## src/rtl/countdown_timer_mmss_if.sv

```systemverilog
// Control and display bundle for the MM:SS countdown timer.
// The controller side (master) drives the keys/tick, the timer (slave) drives the digits.
interface countdown_timer_mmss_if;
  logic       tick;
  logic       load;
  logic [3:0] min_t_in;
  logic [3:0] min_u_in;
  logic [3:0] sec_t_in;
  logic [3:0] sec_u_in;
  logic       start;
  logic       pause;
  logic       clear;
  logic [3:0] min_t;
  logic [3:0] min_u;
  logic [3:0] sec_t;
  logic [3:0] sec_u;
  logic       running;
  logic       done;
  logic       done_pulse;

  modport master (
    output tick, load, min_t_in, min_u_in, sec_t_in, sec_u_in, start, pause, clear,
    input  min_t, min_u, sec_t, sec_u, running, done, done_pulse
  );

  modport slave (
    input  tick, load, min_t_in, min_u_in, sec_t_in, sec_u_in, start, pause, clear,
    output min_t, min_u, sec_t, sec_u, running, done, done_pulse
  );
endinterface

```

## src/rtl/countdown_timer_mmss.sv

```systemverilog
// MM:SS BCD countdown: decrements the loaded time once every TICKS_PER_SEC tick pulses
// and drives the display digits, magnetron enable and end-of-cook signals.
module countdown_timer_mmss #(
  parameter int TICKS_PER_SEC = 1
) (
  input  logic                   clk,
  input  logic                   rst,
  countdown_timer_mmss_if.slave  bus
);

  typedef enum logic [1:0] {IDLE, RUNNING, PAUSED, DONE} state_t;

  localparam logic [9:0] PRESC_LAST = 10'(TICKS_PER_SEC - 1);

  state_t     state_reg, state_next;
  logic [9:0] presc_reg, presc_next;
  logic       done_pulse_reg, done_pulse_next;

  // Digit index 0 = sec_u, 1 = sec_t, 2 = min_u, 3 = min_t.
  logic [3:0] digit_reg   [4];
  logic [3:0] digit_next  [4];
  logic [3:0] raw_in      [4];
  logic [3:0] load_digit  [4];
  logic [3:0] dec_digit   [4];
  logic       borrow_in   [4];
  logic [3:0] is_zero;
  logic       count_zero;
  logic       count_one;

  assign raw_in[0] = bus.sec_u_in;
  assign raw_in[1] = bus.sec_t_in;
  assign raw_in[2] = bus.min_u_in;
  assign raw_in[3] = bus.min_t_in;

  genvar gi;
  generate
    for (gi = 0; gi < 4; gi++) begin : g_digit
      // Seconds tens rolls over at 5, every other digit at 9.
      localparam logic [3:0] DIGIT_MAX = (gi == 1) ? 4'd5 : 4'd9;

      assign is_zero[gi]    = (digit_reg[gi] == 4'd0);
      assign load_digit[gi] = (raw_in[gi] > DIGIT_MAX) ? DIGIT_MAX : raw_in[gi];

      if (gi == 0) begin : g_lsd
        assign borrow_in[gi] = 1'b1;
      end else begin : g_upper
        assign borrow_in[gi] = &is_zero[gi-1:0];
      end

      assign dec_digit[gi] = !borrow_in[gi] ? digit_reg[gi] :
                             is_zero[gi]    ? DIGIT_MAX     :
                                              digit_reg[gi] - 4'd1;
    end
  endgenerate

  assign count_zero = &is_zero;
  assign count_one  = (digit_reg[0] == 4'd1) && (&is_zero[3:1]);

  always_ff @(posedge clk) begin
    if (rst) begin
      state_reg      <= IDLE;
      presc_reg      <= '0;
      done_pulse_reg <= 1'b0;
      for (int i = 0; i < 4; i++) digit_reg[i] <= 4'd0;
    end else begin
      state_reg      <= state_next;
      presc_reg      <= presc_next;
      done_pulse_reg <= done_pulse_next;
      for (int i = 0; i < 4; i++) digit_reg[i] <= digit_next[i];
    end
  end

  // Priority chain: clear > load > pause > start > tick. A command that is not
  // legal in the current state falls through to the next one.
  always_comb begin
    state_next      = state_reg;
    presc_next      = presc_reg;
    done_pulse_next = 1'b0;
    for (int i = 0; i < 4; i++) digit_next[i] = digit_reg[i];

    if (bus.clear) begin
      state_next = IDLE;
      presc_next = '0;
      for (int i = 0; i < 4; i++) digit_next[i] = 4'd0;
    end else if (bus.load && state_reg != RUNNING) begin
      state_next = IDLE;
      presc_next = '0;
      for (int i = 0; i < 4; i++) digit_next[i] = load_digit[i];
    end else if (bus.pause && state_reg == RUNNING) begin
      state_next = PAUSED;
    end else if (bus.start && (state_reg == IDLE || state_reg == PAUSED) && !count_zero) begin
      state_next = RUNNING;
      if (state_reg == IDLE) presc_next = '0;
    end else if (bus.tick && state_reg == RUNNING) begin
      if (presc_reg == PRESC_LAST) begin
        presc_next = '0;
        for (int i = 0; i < 4; i++) digit_next[i] = dec_digit[i];
        if (count_one) begin
          state_next      = DONE;
          done_pulse_next = 1'b1;
        end
      end else begin
        presc_next = presc_reg + 10'd1;
      end
    end
  end

  assign bus.sec_u      = digit_reg[0];
  assign bus.sec_t      = digit_reg[1];
  assign bus.min_u      = digit_reg[2];
  assign bus.min_t      = digit_reg[3];
  assign bus.running    = (state_reg == RUNNING);
  assign bus.done       = (state_reg == DONE);
  assign bus.done_pulse = done_pulse_reg;

endmodule

```

## src/flat_wrapper.sv

```systemverilog
// flat-port wrapper written by rule: the top's interface ports become plain ports
module countdown_timer_mmss_flat 
#(
  parameter int TICKS_PER_SEC = 1
)
  (clk, rst, bus_tick, bus_load, bus_min_t_in, bus_min_u_in, bus_sec_t_in, bus_sec_u_in, bus_start, bus_pause, bus_clear, bus_min_t, bus_min_u, bus_sec_t, bus_sec_u, bus_running, bus_done, bus_done_pulse);
  countdown_timer_mmss_if bus_i ();
  input  logic clk;
  input  logic rst;
  input wire logic [$bits(bus_i.tick)-1:0] bus_tick;
  input wire logic [$bits(bus_i.load)-1:0] bus_load;
  input wire logic [$bits(bus_i.min_t_in)-1:0] bus_min_t_in;
  input wire logic [$bits(bus_i.min_u_in)-1:0] bus_min_u_in;
  input wire logic [$bits(bus_i.sec_t_in)-1:0] bus_sec_t_in;
  input wire logic [$bits(bus_i.sec_u_in)-1:0] bus_sec_u_in;
  input wire logic [$bits(bus_i.start)-1:0] bus_start;
  input wire logic [$bits(bus_i.pause)-1:0] bus_pause;
  input wire logic [$bits(bus_i.clear)-1:0] bus_clear;
  output wire logic [$bits(bus_i.min_t)-1:0] bus_min_t;
  output wire logic [$bits(bus_i.min_u)-1:0] bus_min_u;
  output wire logic [$bits(bus_i.sec_t)-1:0] bus_sec_t;
  output wire logic [$bits(bus_i.sec_u)-1:0] bus_sec_u;
  output wire logic [$bits(bus_i.running)-1:0] bus_running;
  output wire logic [$bits(bus_i.done)-1:0] bus_done;
  output wire logic [$bits(bus_i.done_pulse)-1:0] bus_done_pulse;
  assign bus_i.tick = bus_tick;
  assign bus_i.load = bus_load;
  assign bus_i.min_t_in = bus_min_t_in;
  assign bus_i.min_u_in = bus_min_u_in;
  assign bus_i.sec_t_in = bus_sec_t_in;
  assign bus_i.sec_u_in = bus_sec_u_in;
  assign bus_i.start = bus_start;
  assign bus_i.pause = bus_pause;
  assign bus_i.clear = bus_clear;
  assign bus_min_t = bus_i.min_t;
  assign bus_min_u = bus_i.min_u;
  assign bus_sec_t = bus_i.sec_t;
  assign bus_sec_u = bus_i.sec_u;
  assign bus_running = bus_i.running;
  assign bus_done = bus_i.done;
  assign bus_done_pulse = bus_i.done_pulse;
  countdown_timer_mmss #(.TICKS_PER_SEC(TICKS_PER_SEC)) u_core (.clk(clk), .rst(rst), .bus(bus_i));
endmodule
```

## config.mk

```make
export PLATFORM = asap7
export DESIGN_NAME = countdown_timer_mmss_flat
export DESIGN_NICKNAME = d
export VERILOG_FILES = /design/src/rtl/countdown_timer_mmss_if.sv /design/src/rtl/countdown_timer_mmss.sv /design/src/flat_wrapper.sv
export SDC_FILE = /design/constraint.sdc
export NUM_CORES = 1
export LEC_CHECK = 0
export ABC_CLOCK_PERIOD_IN_PS = 310
export BUFFER_PORTS_ARGS = -buffer_cell BUFx4_ASAP7_75t_R
export CORE_UTILIZATION = 26
export CORNER = TC
export DETAILED_ROUTE_END_ITERATION = 6
export PLACE_DENSITY = 0.45
export SLEW_MARGIN = 20
export SYNTH_ARGS = -nofsm -noshare
export SYNTH_HDL_FRONTEND = slang
export SYNTH_SLANG_ARGS = --single-unit
```

## constraint.sdc

```tcl
# times in ps, capacitances in fF
create_clock -name clk -period 310 [get_ports clk]
set_input_delay 31 -clock clk [delete_from_list [all_inputs] [get_ports clk]]
set_output_delay 31 -clock clk [all_outputs]
set_load 5 [all_outputs]
```

==> results of run 1 <==
-- cell usage after synthesis, types with 2 or more instances --
master    number  area share (%)
AND2x2         8             2.6
AND3x1        10             3.2
AND4x1        10             3.8
AND4x2         3             1.3
AND5x1         4             1.7
AO21x1         7             2.3
AO32x1         5             2.1
AOI211x1       5             3.2
AOI21x1        7             3.0
AOI22x1        3             1.6
BUFx2          5             1.3
BUFx3          2            0.64
DFFHQNx1      29              31
INVx1         26             4.2
NAND2x1       12             3.9
NAND3x1        3             1.8
NOR2x1         8             2.6
OA211x2        8             3.4
OA21x2        18             6.8
OA31x2         2             1.6
OAI21x1        5             2.1
OR2x2          3            0.96
OR3x1         17             5.5
OR4x1          4             1.5
XNOR2x2        2             1.2
-- final cells by class --
class | count | area share [%]
multi-input cells | 154 | 48.3
flip-flops and latches | 29 | 24.3
well taps | 74 | 6.20
clock buffers | 8 | 2.30
repair buffers | 55 | 15.7
inverters | 26 | 3.26
-- per-stage QoR --
stage | util [%] | worst slack, ps | power [mW]
global placement | 33.6 | 32.9 | 0.185
detailed placement | 33.6 | 31.8 | 0.184
floorplan | - | 37.2 | 0.164
CTS | 34.3 | 27.8 | 0.264
finish | 34.3 | 24.9 | 0.262
global route | 34.3 | 19.6 | 0.270
-- cells by family (layout without fill, tap and decap cells) --
kind of cell    count (synthesis)  after routing  share of synthesized area, %
compound gates                 64             64                          28.8
xor+xnor                        2              2                          1.18
buf+inv                        35             89                          7.13
flops                          29             29                          31.1
simple gates                   88             88                          31.8
-- power by group --
group	switching [mW]	total (mW)	leakage, nW	internal, mW
registers	0.00215	0.115	6.39	0.113
logic	0.0332	0.0638	25.5	0.0306
clock network	0.0411	0.0826	0.921	0.0415
-- worst max-delay path: stages (launching register included) --
cell	delay (ps)
DFFHQNx1	69
AND4x1	49
AND4x1	46
OA31x2	51
NAND2x2	31
AOI22x1	22
-- per-layer routing --
layer  track usage, %  up-vias  wire length [µm]
M7                  0        -                 0
M6                  0        0                 0
M5               1.82        0                25
M4               2.14       25                47
M3               9.29       88               273
M2               12.8     1188               282
M1                  -      907                 -
-- worst paths after layout --
kind | end | cells after the start | slack [ps] | start
max | u_core.presc_reg[6] | 5 | 25 | u_core.digit_reg[0][14]
max reg2reg | u_core.presc_reg[6] | 5 | 25 | u_core.digit_reg[0][14]
min | u_core.digit_reg[0][11] | 4 | 25 | bus_min_u_in[3]
min reg2reg | u_core.presc_reg[9] | 1 | 55 | u_core.presc_reg[9]
==> implementation parameters, run 1 <==
Parameter                              Value

Outcome
  Result of the run ... finished, final reports clean

Clocking
  Cell at the root of the clock tree ... BUFx2
  Cts-stage hold buffer count ... 0
  Clock tree from TritonCTS ... done
  Number of cells upsized or downsized after cts ... 0
  Count of clock tree sinks ... 29
  Clock latency reported for the late side of the worst-skew pair ... 52 ps
  Deepest clock path buffer count ... 2
  Reg clk slew, reported paths ... 32 ps
  Buffers inserted during post-CTS setup optimization ... 0
  Number of buffers created by CTS ... 5
  Maximum level of the CTS H-tree ... 2

Pwr
  Worst VDD drop ... 2.04 mV
  Pwr per Cell Area ... 7510 nW/µm²
  Reported leakage power ... 32.8 nW

Final layout
  Number of nets in the finished design ... 294
  Flip-flop and latch area ... 8.46 µm²
  Post-route design area ... 34.8 µm²
  Most common cell after layout, fill and taps aside ... BUFx4
  Number of diodes added for antenna fixing ... 0
  Commonest cells after routing, fill and taps aside ... BUFx4, DFFHQNx1, INVx1, OA21x2, OR3x1
  Combined area of the multi-input logic cells ... 16.8 µm²
  Filler Cells Inserted ... 499
  Non-filler instance count after layout ... 346
  Max reg flops ... 16
  Proportion of layout cells with a drive suffix above 1 ... 41.2%
  Area grow syn2layout ... 28.0%

Yosys
  Sequential fraction of the synthesis area ... 31.1%
  Count of warnings emitted by yosys ... 1
  Unique cell type count in the Yosys netlist ... 37
  Mapped Cells ... 218
  Proportion of synthesized flip-flops having asynchronous set or reset ... 0%
  Net count of the mapped netlist ... 241
  Syn Std Cell Area ... 27.2 µm²
  Post-Syn Area per Cell ... 0.125 µm²
  Primary flip-flop cell chosen by synthesis mapping ... DFFHQNx1
  Post-synthesis register bit count ... 29

Global route
  Global routing usage summed across all routing layers ... 5.29%
  Congestion Overflow GR ... 0
  Global-route wire length before repair ... 1020 µm
  Largest net degree at the start of global routing ... 28
  Number of global-route vias before repair ... 2199

Drt
  Detailed Route WL ... 628 µm
  Detailed-route via count ... 2208
  Wire length per cell after detailed routing ... 1.82 µm
  Iteration-0 DRC Markers ... 66
  DRT Pass-1 Iters ... 3
  Final routed DRC violation total ... 0
  Detail Route Antenna Nets ... 0
  Vias per cell ... 6.38

Timing
  Final Hold Viols ... 0
  Clock period minus final worst setup slack ... 285 ps
  Timing-limited maximum frequency ... 3510 MHz
  Final cycle utilization of the critical path ... 92.0%
  Final Setup Violations ... 0
  Setup TNS ... 0 ps
  Hold Slack ... 25.1 ps
  Max-Slew Margin vs Limit ... 64.5%
  RSZ-0062 raised after global routing ... no
  Actual slew at the worst max-slew pin ... 114 ps
  Clock Skew ... 5.91 ps
  Final slew viol count ... 0

Setup path
  Req. time, crit path ... 348 ps
  Startpoint types ... register
  Critical path capture point type ... register
  Arrival time reported for the critical path endpoint ... 323 ps
  Worst Path Max Fanout ... 11
  WS Path Type ... register to register

Floorplan
  Die height ... 12.2 µm
  Number of cell rows ... 37
  Starting density of the core ... 26.8%
  Placeable core region ... 101 µm²
  Count of pins on the block boundary ... 42
  Die Outline Area ... 150 µm²
  Die Span X ... 12.2 µm

Min path
  Worst min path class ... input pin to register

Placed design
  Routability congestion estimate from global placement ... 0.532
  Post-Place Cell Area ... 34.0 µm²
  Placed cells ... 338
  Number of buffers inserted by port buffering ... 41
  Post-DP HPWL ... 482 µm

Run
  Count of maximum capacitance violations ... 0
(Power assumes the default switching activity.)
==> run 2, diff against run 1 <==
--- a/config.mk
+++ b/config.mk
@@ -10,7 +10,8 @@
 export CORE_UTILIZATION = 26
 export CORNER = TC
 export DETAILED_ROUTE_END_ITERATION = 6
-export PLACE_DENSITY = 0.45
+export PLACE_DENSITY = 0.46
+export SKIP_LAST_GASP = 1
 export SLEW_MARGIN = 20
 export SYNTH_ARGS = -nofsm -noshare
 export SYNTH_HDL_FRONTEND = slang
==> implementation parameters, run 2 (synthesis results as in run 1) <==
Parameter                              Value

Setup path
  Worst setup startpoint ... u_core.digit_reg[0][14] (unchanged)
  Slack of the worst reg-to-reg path ... 27 ps (was 25 ps)
  Arrival time reported for the critical path endpoint ... 322 ps (was 323 ps)
  Depth of the worst register-to-register path ... 5 (unchanged)
  Startpoint types ... register (unchanged)
  Crit Reg-Reg Startpoint ... u_core.digit_reg[0][14] (unchanged)
  Critical path cell sequence ... AND4x1, AND4x1, OA31x2, NAND2x2, AOI22x1 (unchanged)
  CP max stage delay ... 68 ps (was 69 ps)
  Worst Path Max Fanout ... 11 (unchanged)
  CP max-delay cell ... DFFHQNx1 (unchanged)
  Library cell appearing most often on the critical path ... AND4x1 (unchanged)
  Req. time, crit path ... 349 ps (was 348 ps)
  Critical path capture point type ... register (unchanged)
  WS Path Type ... register to register (unchanged)
  End of the worst register-to-register path ... u_core.presc_reg[6] (unchanged)

Placed design
  Post-DP HPWL ... 486 µm (was 482 µm)
  Post-Place Cell Area ... 34.2 µm² (was 34.0 µm²)
  Routability congestion estimate from global placement ... 0.530 (was 0.532)
  Placed cells ... 341 (was 338)
  Number of buffers inserted by port buffering ... 41 (unchanged)

Global route
  Largest net degree at the start of global routing ... 23 (was 28)
  Number of global-route vias before repair ... 2128 (was 2199)
  M2 GRT Util ... 12.8% (about the same)
  Global-route wire length before repair ... 1010 µm (was 1020 µm)
  M3 track demand over resource in global routing ... 9.00% (was 9.29%)
  Congestion Overflow GR ... 0 (unchanged)
  Global routing usage summed across all routing layers ... 5.27% (was 5.29%)
  M4 Track Usage GR ... 2.27% (was 2.14%)
  GRT Max-Usage Layer ... M2 (unchanged)

Clocking
  Cell at the root of the clock tree ... BUFx2 (unchanged)
  Clock latency reported for the late side of the worst-skew pair ... 53 ps (was 52 ps)
  Reg clk slew, reported paths ... 31 ps (was 32 ps)
  Number of cells upsized or downsized after cts ... 0 (unchanged)
  Cts-stage hold buffer count ... 0 (unchanged)
  Maximum level of the CTS H-tree ... 2 (unchanged)
  Deepest clock path buffer count ... 2 (unchanged)
  Count of clock tree sinks ... 29 (unchanged)
  Buffers inserted during post-CTS setup optimization ... 0 (unchanged)
  Clock tree from TritonCTS ... done (unchanged)
  Number of buffers created by CTS ... 5 (unchanged)

Timing
  Timing-limited maximum frequency ... 3530 MHz (was 3510 MHz)
  Actual slew at the worst max-slew pin ... 99.9 ps (was 114 ps)
  Final Setup Violations ... 0 (unchanged)
  Hold Slack ... 23.0 ps (was 25.1 ps)
  Final slew viol count ... 0 (unchanged)
  Clock Skew ... 6.14 ps (was 5.91 ps)
  Max-Slew Margin vs Limit ... 68.8% (was 64.5%)
  Setup TNS ... 0 ps (unchanged)
  Final cycle utilization of the critical path ... 91.3% (was 92.0%)
  RSZ-0062 raised after global routing ... no (unchanged)
  Final Hold Viols ... 0 (unchanged)
  Clock period minus final worst setup slack ... 283 ps (was 285 ps)

Final layout
  Proportion of layout cells with a drive suffix above 1 ... 41.8% (was 41.2%)
  Post-route design area ... 35.4 µm² (was 34.8 µm²)
  Commonest cells after routing, fill and taps aside ... BUFx4, DFFHQNx1, INVx1, OA21x2 (was BUFx4, DFFHQNx1, INVx1, OA21x2, OR3x1)
  Most common cell after layout, fill and taps aside ... BUFx4 (unchanged)
  Flip-flop and latch area ... 8.46 µm² (unchanged)
  Non-filler instance count after layout ... 349 (was 346)
  Number of diodes added for antenna fixing ... 0 (unchanged)
  Filler Cells Inserted ... 520 (was 499)
  Number of nets in the finished design ... 297 (was 294)
  Max reg flops ... 16 (unchanged)
  Area grow syn2layout ... 30.3% (was 28.0%)
  Combined area of the multi-input logic cells ... 16.8 µm² (unchanged)

Pwr
  Reported leakage power ... 34.0 nW (was 32.8 nW)
  Pwr per Cell Area ... 8390 nW/µm² (was 7510 nW/µm²)
  Worst VDD drop ... 3.26 mV (was 2.04 mV)

Floorplan
  Number of cell rows ... 37 (unchanged)
  Count of pins on the block boundary ... 42 (unchanged)
  Starting density of the core ... 26.8% (unchanged)
  Die height ... 12.2 µm (unchanged)
  Placeable core region ... 101 µm² (unchanged)
  Die Outline Area ... 150 µm² (unchanged)
  Die Span X ... 12.2 µm (unchanged)

Min path
  Worst min path class ... input pin to register (unchanged)
  Hold Crit Start ... bus_sec_t_in[3] (was bus_min_u_in[3])
  Number of cells on the worst hold path ... 4 (unchanged)
  Hold endpoint ... u_core.digit_reg[0][6] (was u_core.digit_reg[0][11])

Drt
  M2 layer wirelength in the final routing ... 278 µm (was 282 µm)
  Iteration-0 DRC Markers ... 63 (was 66)
  DRT Pass-1 Iters ... 4 (was 3)
  M4 routed WL ... 47 µm (unchanged)
  Length of routed M3 wiring ... 279 µm (was 273 µm)
  Wire length per cell after detailed routing ... 1.82 µm (about the same)
  Vias per cell ... 6.38 (about the same)
  Detailed Route WL ... 634 µm (was 628 µm)
  Final routed DRC violation total ... 0 (unchanged)
  Detailed-route via count ... 2228 (was 2208)
  Detail Route Antenna Nets ... 0 (unchanged)

Outcome
  Result of the run ... finished, final reports clean (unchanged)

Run
  Count of maximum capacitance violations ... 0 (unchanged)
run 2: cell types whose count changed in the layout (fill, tap and decap cells not counted), sizes merged:
cell,previous run,this run
BUF,63,66
run 2: layout make-up:
| cell class | count | share of cell area (%) |
|---|---|---|
| Timing Repair Buffer | 58 | 16.0 |
| Tap cell | 74 | 6.09 |
| Sequential cell | 29 | 23.9 |
| Inverter | 26 | 3.21 |
| Multi-Input combinational cell | 154 | 47.4 |
| Clock buffer | 8 | 3.41 |
run 2: worst max-delay path: cells and delay by family, from the launching register on:
kind | cells | cell delay [ps]
and+or+nand+nor | 3 | 124
DFF | 1 | 68
AOI/OAI and AO/OA | 2 | 73
run 2: power breakdown:
group          internal (mW)  leakage (nW)  switching (mW)
registers              0.113          6.39         0.00202
logic                 0.0308          25.9          0.0335
clock network         0.0752          1.67          0.0427
run 2: routing by layer:
| layer | up-vias | part of all wire (%) |
|---|---|---|
| M1 | 913 | - |
| M2 | 1179 | 44 |
| M3 | 109 | 44 |
| M4 | 27 | 7.4 |
| M5 | 0 | 4.4 |
| M6 | 0 | 0 |
| M7 | - | 0 |
run 2: worst max-delay path by stage:
stage / depth (start not counted) / slack [ps] / endpoint
4_1_cts: 5 / 26 / u_core.presc_reg[6]
6_report: 5 / 27 / u_core.presc_reg[6]
3_5_place_dp: 5 / 30 / u_core.presc_reg[6]
5_1_grt: 5 / 17 / u_core.presc_reg[6]
3_3_place_gp: 5 / 34 / u_core.presc_reg[9]
2_1_floorplan: 6 / 37 / u_core.presc_reg[0]
run 2: per-stage QoR:
step	total power, mW	util [%]	worst slack [ps]
floorplan	0.164	-	37.2
global placement	0.185	33.8	34.2
detailed placement	0.184	33.8	30.3
CTS	0.300	34.9	26.0
global route	0.306	34.9	17.0
finish	0.297	34.9	27.0
==> run 3, diff against run 2 <==
--- a/config.mk
+++ b/config.mk
@@ -11,6 +11,7 @@
 export CORNER = TC
 export DETAILED_ROUTE_END_ITERATION = 6
 export PLACE_DENSITY = 0.46
+export REMOVE_ABC_BUFFERS = 1
 export SKIP_LAST_GASP = 1
 export SLEW_MARGIN = 20
 export SYNTH_ARGS = -nofsm -noshare
==> implementation parameters, run 3 (synthesis results as in run 1) <==
Parameter                              Value

Drt
  Detailed-route via count ... 2246 (was 2228)
  Iteration-0 DRC Markers ... 81 (was 63)
  DRT Pass-1 Iters ... 4 (unchanged)
  Wire length per cell after detailed routing ... 1.79 µm (was 1.82 µm)
  Detail Route Antenna Nets ... 0 (unchanged)
  M4 routed WL ... 44 µm (was 47 µm)
  Detailed Route WL ... 616 µm (was 634 µm)
  M2 layer wirelength in the final routing ... 263 µm (was 278 µm)
  Final routed DRC violation total ... 0 (unchanged)
  Length of routed M3 wiring ... 279 µm (unchanged)
  Vias per cell ... 6.53 (was 6.38)

Placed design
  Setup slack at placement ... 32.2 ps (was 30.3 ps)
  Routability congestion estimate from global placement ... 0.519 (was 0.530)
  Number of buffers inserted by port buffering ... 41 (unchanged)
  Post-DP HPWL ... 479 µm (was 486 µm)

Run
  Count of maximum capacitance violations ... 0 (unchanged)

Floorplan
  Starting density of the core ... 26.8% (unchanged)
  Die Span X ... 12.2 µm (unchanged)
  Placeable core region ... 101 µm² (unchanged)
  Count of pins on the block boundary ... 42 (unchanged)
  Die Outline Area ... 150 µm² (unchanged)
  Die height ... 12.2 µm (unchanged)
  Number of cell rows ... 37 (unchanged)

Global route
  Global routing usage summed across all routing layers ... 5.23% (was 5.27%)
  Largest net degree at the start of global routing ... 28 (was 23)
  Congestion Overflow GR ... 0 (unchanged)
  Global-route wire length before repair ... 1010 µm (about the same)
  Number of global-route vias before repair ... 2135 (was 2128)

Timing
  Max-Slew Margin vs Limit ... 64.1% (was 68.8%)
  Actual slew at the worst max-slew pin ... 115 ps (was 99.9 ps)
  Setup ws final ... 28.9 ps (was 27.0 ps)
  Hold Slack ... 23.4 ps (was 23.0 ps)
  Final slew viol count ... 0 (unchanged)
  RSZ-0062 raised after global routing ... no (unchanged)
  Clock period minus final worst setup slack ... 281 ps (was 283 ps)
  Clock Skew ... 5.39 ps (was 6.14 ps)
  Final Hold Viols ... 0 (unchanged)
  Final cycle utilization of the critical path ... 90.7% (was 91.3%)
  Timing-limited maximum frequency ... 3560 MHz (was 3530 MHz)
  Setup TNS ... 0 ps (unchanged)
  Final Setup Violations ... 0 (unchanged)

Clocking
  Number of buffers created by CTS ... 5 (unchanged)
  Buffers inserted during post-CTS setup optimization ... 0 (unchanged)
  Clock latency reported for the late side of the worst-skew pair ... 52 ps (was 53 ps)
  Reg clk slew, reported paths ... 29 ps (was 31 ps)
  Number of cells upsized or downsized after cts ... 0 (unchanged)
  Deepest clock path buffer count ... 2 (unchanged)
  Maximum level of the CTS H-tree ... 2 (unchanged)
  Cts-stage hold buffer count ... 0 (unchanged)
  Cell at the root of the clock tree ... BUFx2 (unchanged)
  Clock tree from TritonCTS ... done (unchanged)
  Count of clock tree sinks ... 29 (unchanged)

Final layout
  Proportion of layout cells with a drive suffix above 1 ... 40.7% (was 41.8%)
  Commonest cells after routing, fill and taps aside ... BUFx4, DFFHQNx1, INVx1, OA21x2, OR3x1 (was BUFx4, DFFHQNx1, INVx1, OA21x2)
  Share of the core filled with cells ... 33.9% (was 34.9%)
  Area grow syn2layout ... 26.5% (was 30.3%)
  Most common cell after layout, fill and taps aside ... BUFx4 (unchanged)
  Max reg flops ... 16 (unchanged)
  Number of diodes added for antenna fixing ... 0 (unchanged)
  Number of nets in the finished design ... 292 (was 297)

Pwr
  Part of the total power dissipated in combinational logic ... 25.6% (was 21.6%)
  Fraction of power spent switching nets ... 30.8% (was 26.3%)
  Reported leakage power ... 32.0 nW (was 34.0 nW)
  Clock share of power ... 27.4% (was 39.7%)
  Net load switching power ... 0.0758 mW (was 0.0782 mW)
  Worst VDD drop ... 1.68 mV (was 3.26 mV)
  Pwr per Cell Area ... 7140 nW/µm² (was 8390 nW/µm²)
  Internal Dissipation ... 0.170 mW (was 0.219 mW)
  Sequential cell fraction of total power ... 46.9% (was 38.7%)

Setup path
  Critical path capture point type ... register (unchanged)
  Crit Reg-Reg Startpoint ... u_core.digit_reg[0][14] (unchanged)
  Startpoint types ... register (unchanged)
  Depth of the worst register-to-register path ... 5 (unchanged)
  Endpoint of the most critical setup path ... u_core.presc_reg[6] (unchanged)
  Worst Path Max Fanout ... 11 (unchanged)
  WS Path Type ... register to register (unchanged)
  End of the worst register-to-register path ... u_core.presc_reg[6] (unchanged)
  Worst setup startpoint ... u_core.digit_reg[0][14] (unchanged)
  Req. time, crit path ... 346 ps (was 349 ps)
  Slack of the worst reg-to-reg path ... 29 ps (was 27 ps)
  Arrival time reported for the critical path endpoint ... 318 ps (was 322 ps)

Min path
  Number of cells on the worst hold path ... 4 (unchanged)
  Worst min path class ... input pin to register (unchanged)

Outcome
  Result of the run ... finished, final reports clean (unchanged)
run 3: metrics by stage:
stage / instance area (µm²) / cells / power (mW)
after floorplan: 26.4 / 209 / 0.161
after global placement: 33.8 / 336 / 0.184
after detailed placement: 33.8 / 336 / 0.183
after CTS: 34.4 / 344 / 0.247
after global routing: 34.4 / 344 / 0.255
final: 34.4 / 344 / 0.246
run 3: how the worst min path moves through the flow:
stage	start	slack (ps)	to
after floorplan	u_core.presc_reg[9]	53	u_core.presc_reg[9]
after global placement	u_core.presc_reg[9]	55	u_core.presc_reg[9]
after detailed placement	u_core.presc_reg[9]	56	u_core.presc_reg[9]
after CTS	bus_sec_t_in[3]	23	u_core.digit_reg[0][6]
after global routing	bus_sec_t_in[3]	23	u_core.digit_reg[0][6]
final	bus_sec_t_in[3]	23	u_core.digit_reg[0][6]
run 3: power by group through the flow:
stage | sequential [mW] | combinational (mW) | clock, mW
2_1_floorplan | 0.121 | 0.0400 | 0
3_3_place_gp | 0.120 | 0.0635 | 0
3_5_place_dp | 0.120 | 0.0632 | 0
4_1_cts | 0.115 | 0.0634 | 0.0687
5_1_grt | 0.116 | 0.0661 | 0.0729
6_report | 0.115 | 0.0630 | 0.0674
run 3: routing by layer:
layer / GRT usage (%) / part of all wire [%]
M2: 12.5 / 43
M3: 9.31 / 45
M4: 1.95 / 7.1
M5: 1.96 / 4.7
M6: 0 / 0
M7: 0 / 0
run 3: final cells by class:
cell class,instances,area [µm²]
flip-flops and latches,29,8.46
well taps,74,2.16
clock inverters,1,0.0729
inverters,26,1.14
multi-input cells,154,16.8
repair buffers,53,5.23
fillers,516,67.0
clock buffers,7,0.554
run 3: worst max-delay path, stage by stage (launching register included):
cell and delay, ps:
DFFHQNx1 68, AND4x1 48, AND4x1 45, OA31x2 51
NAND2x2 31, AOI22x1 22
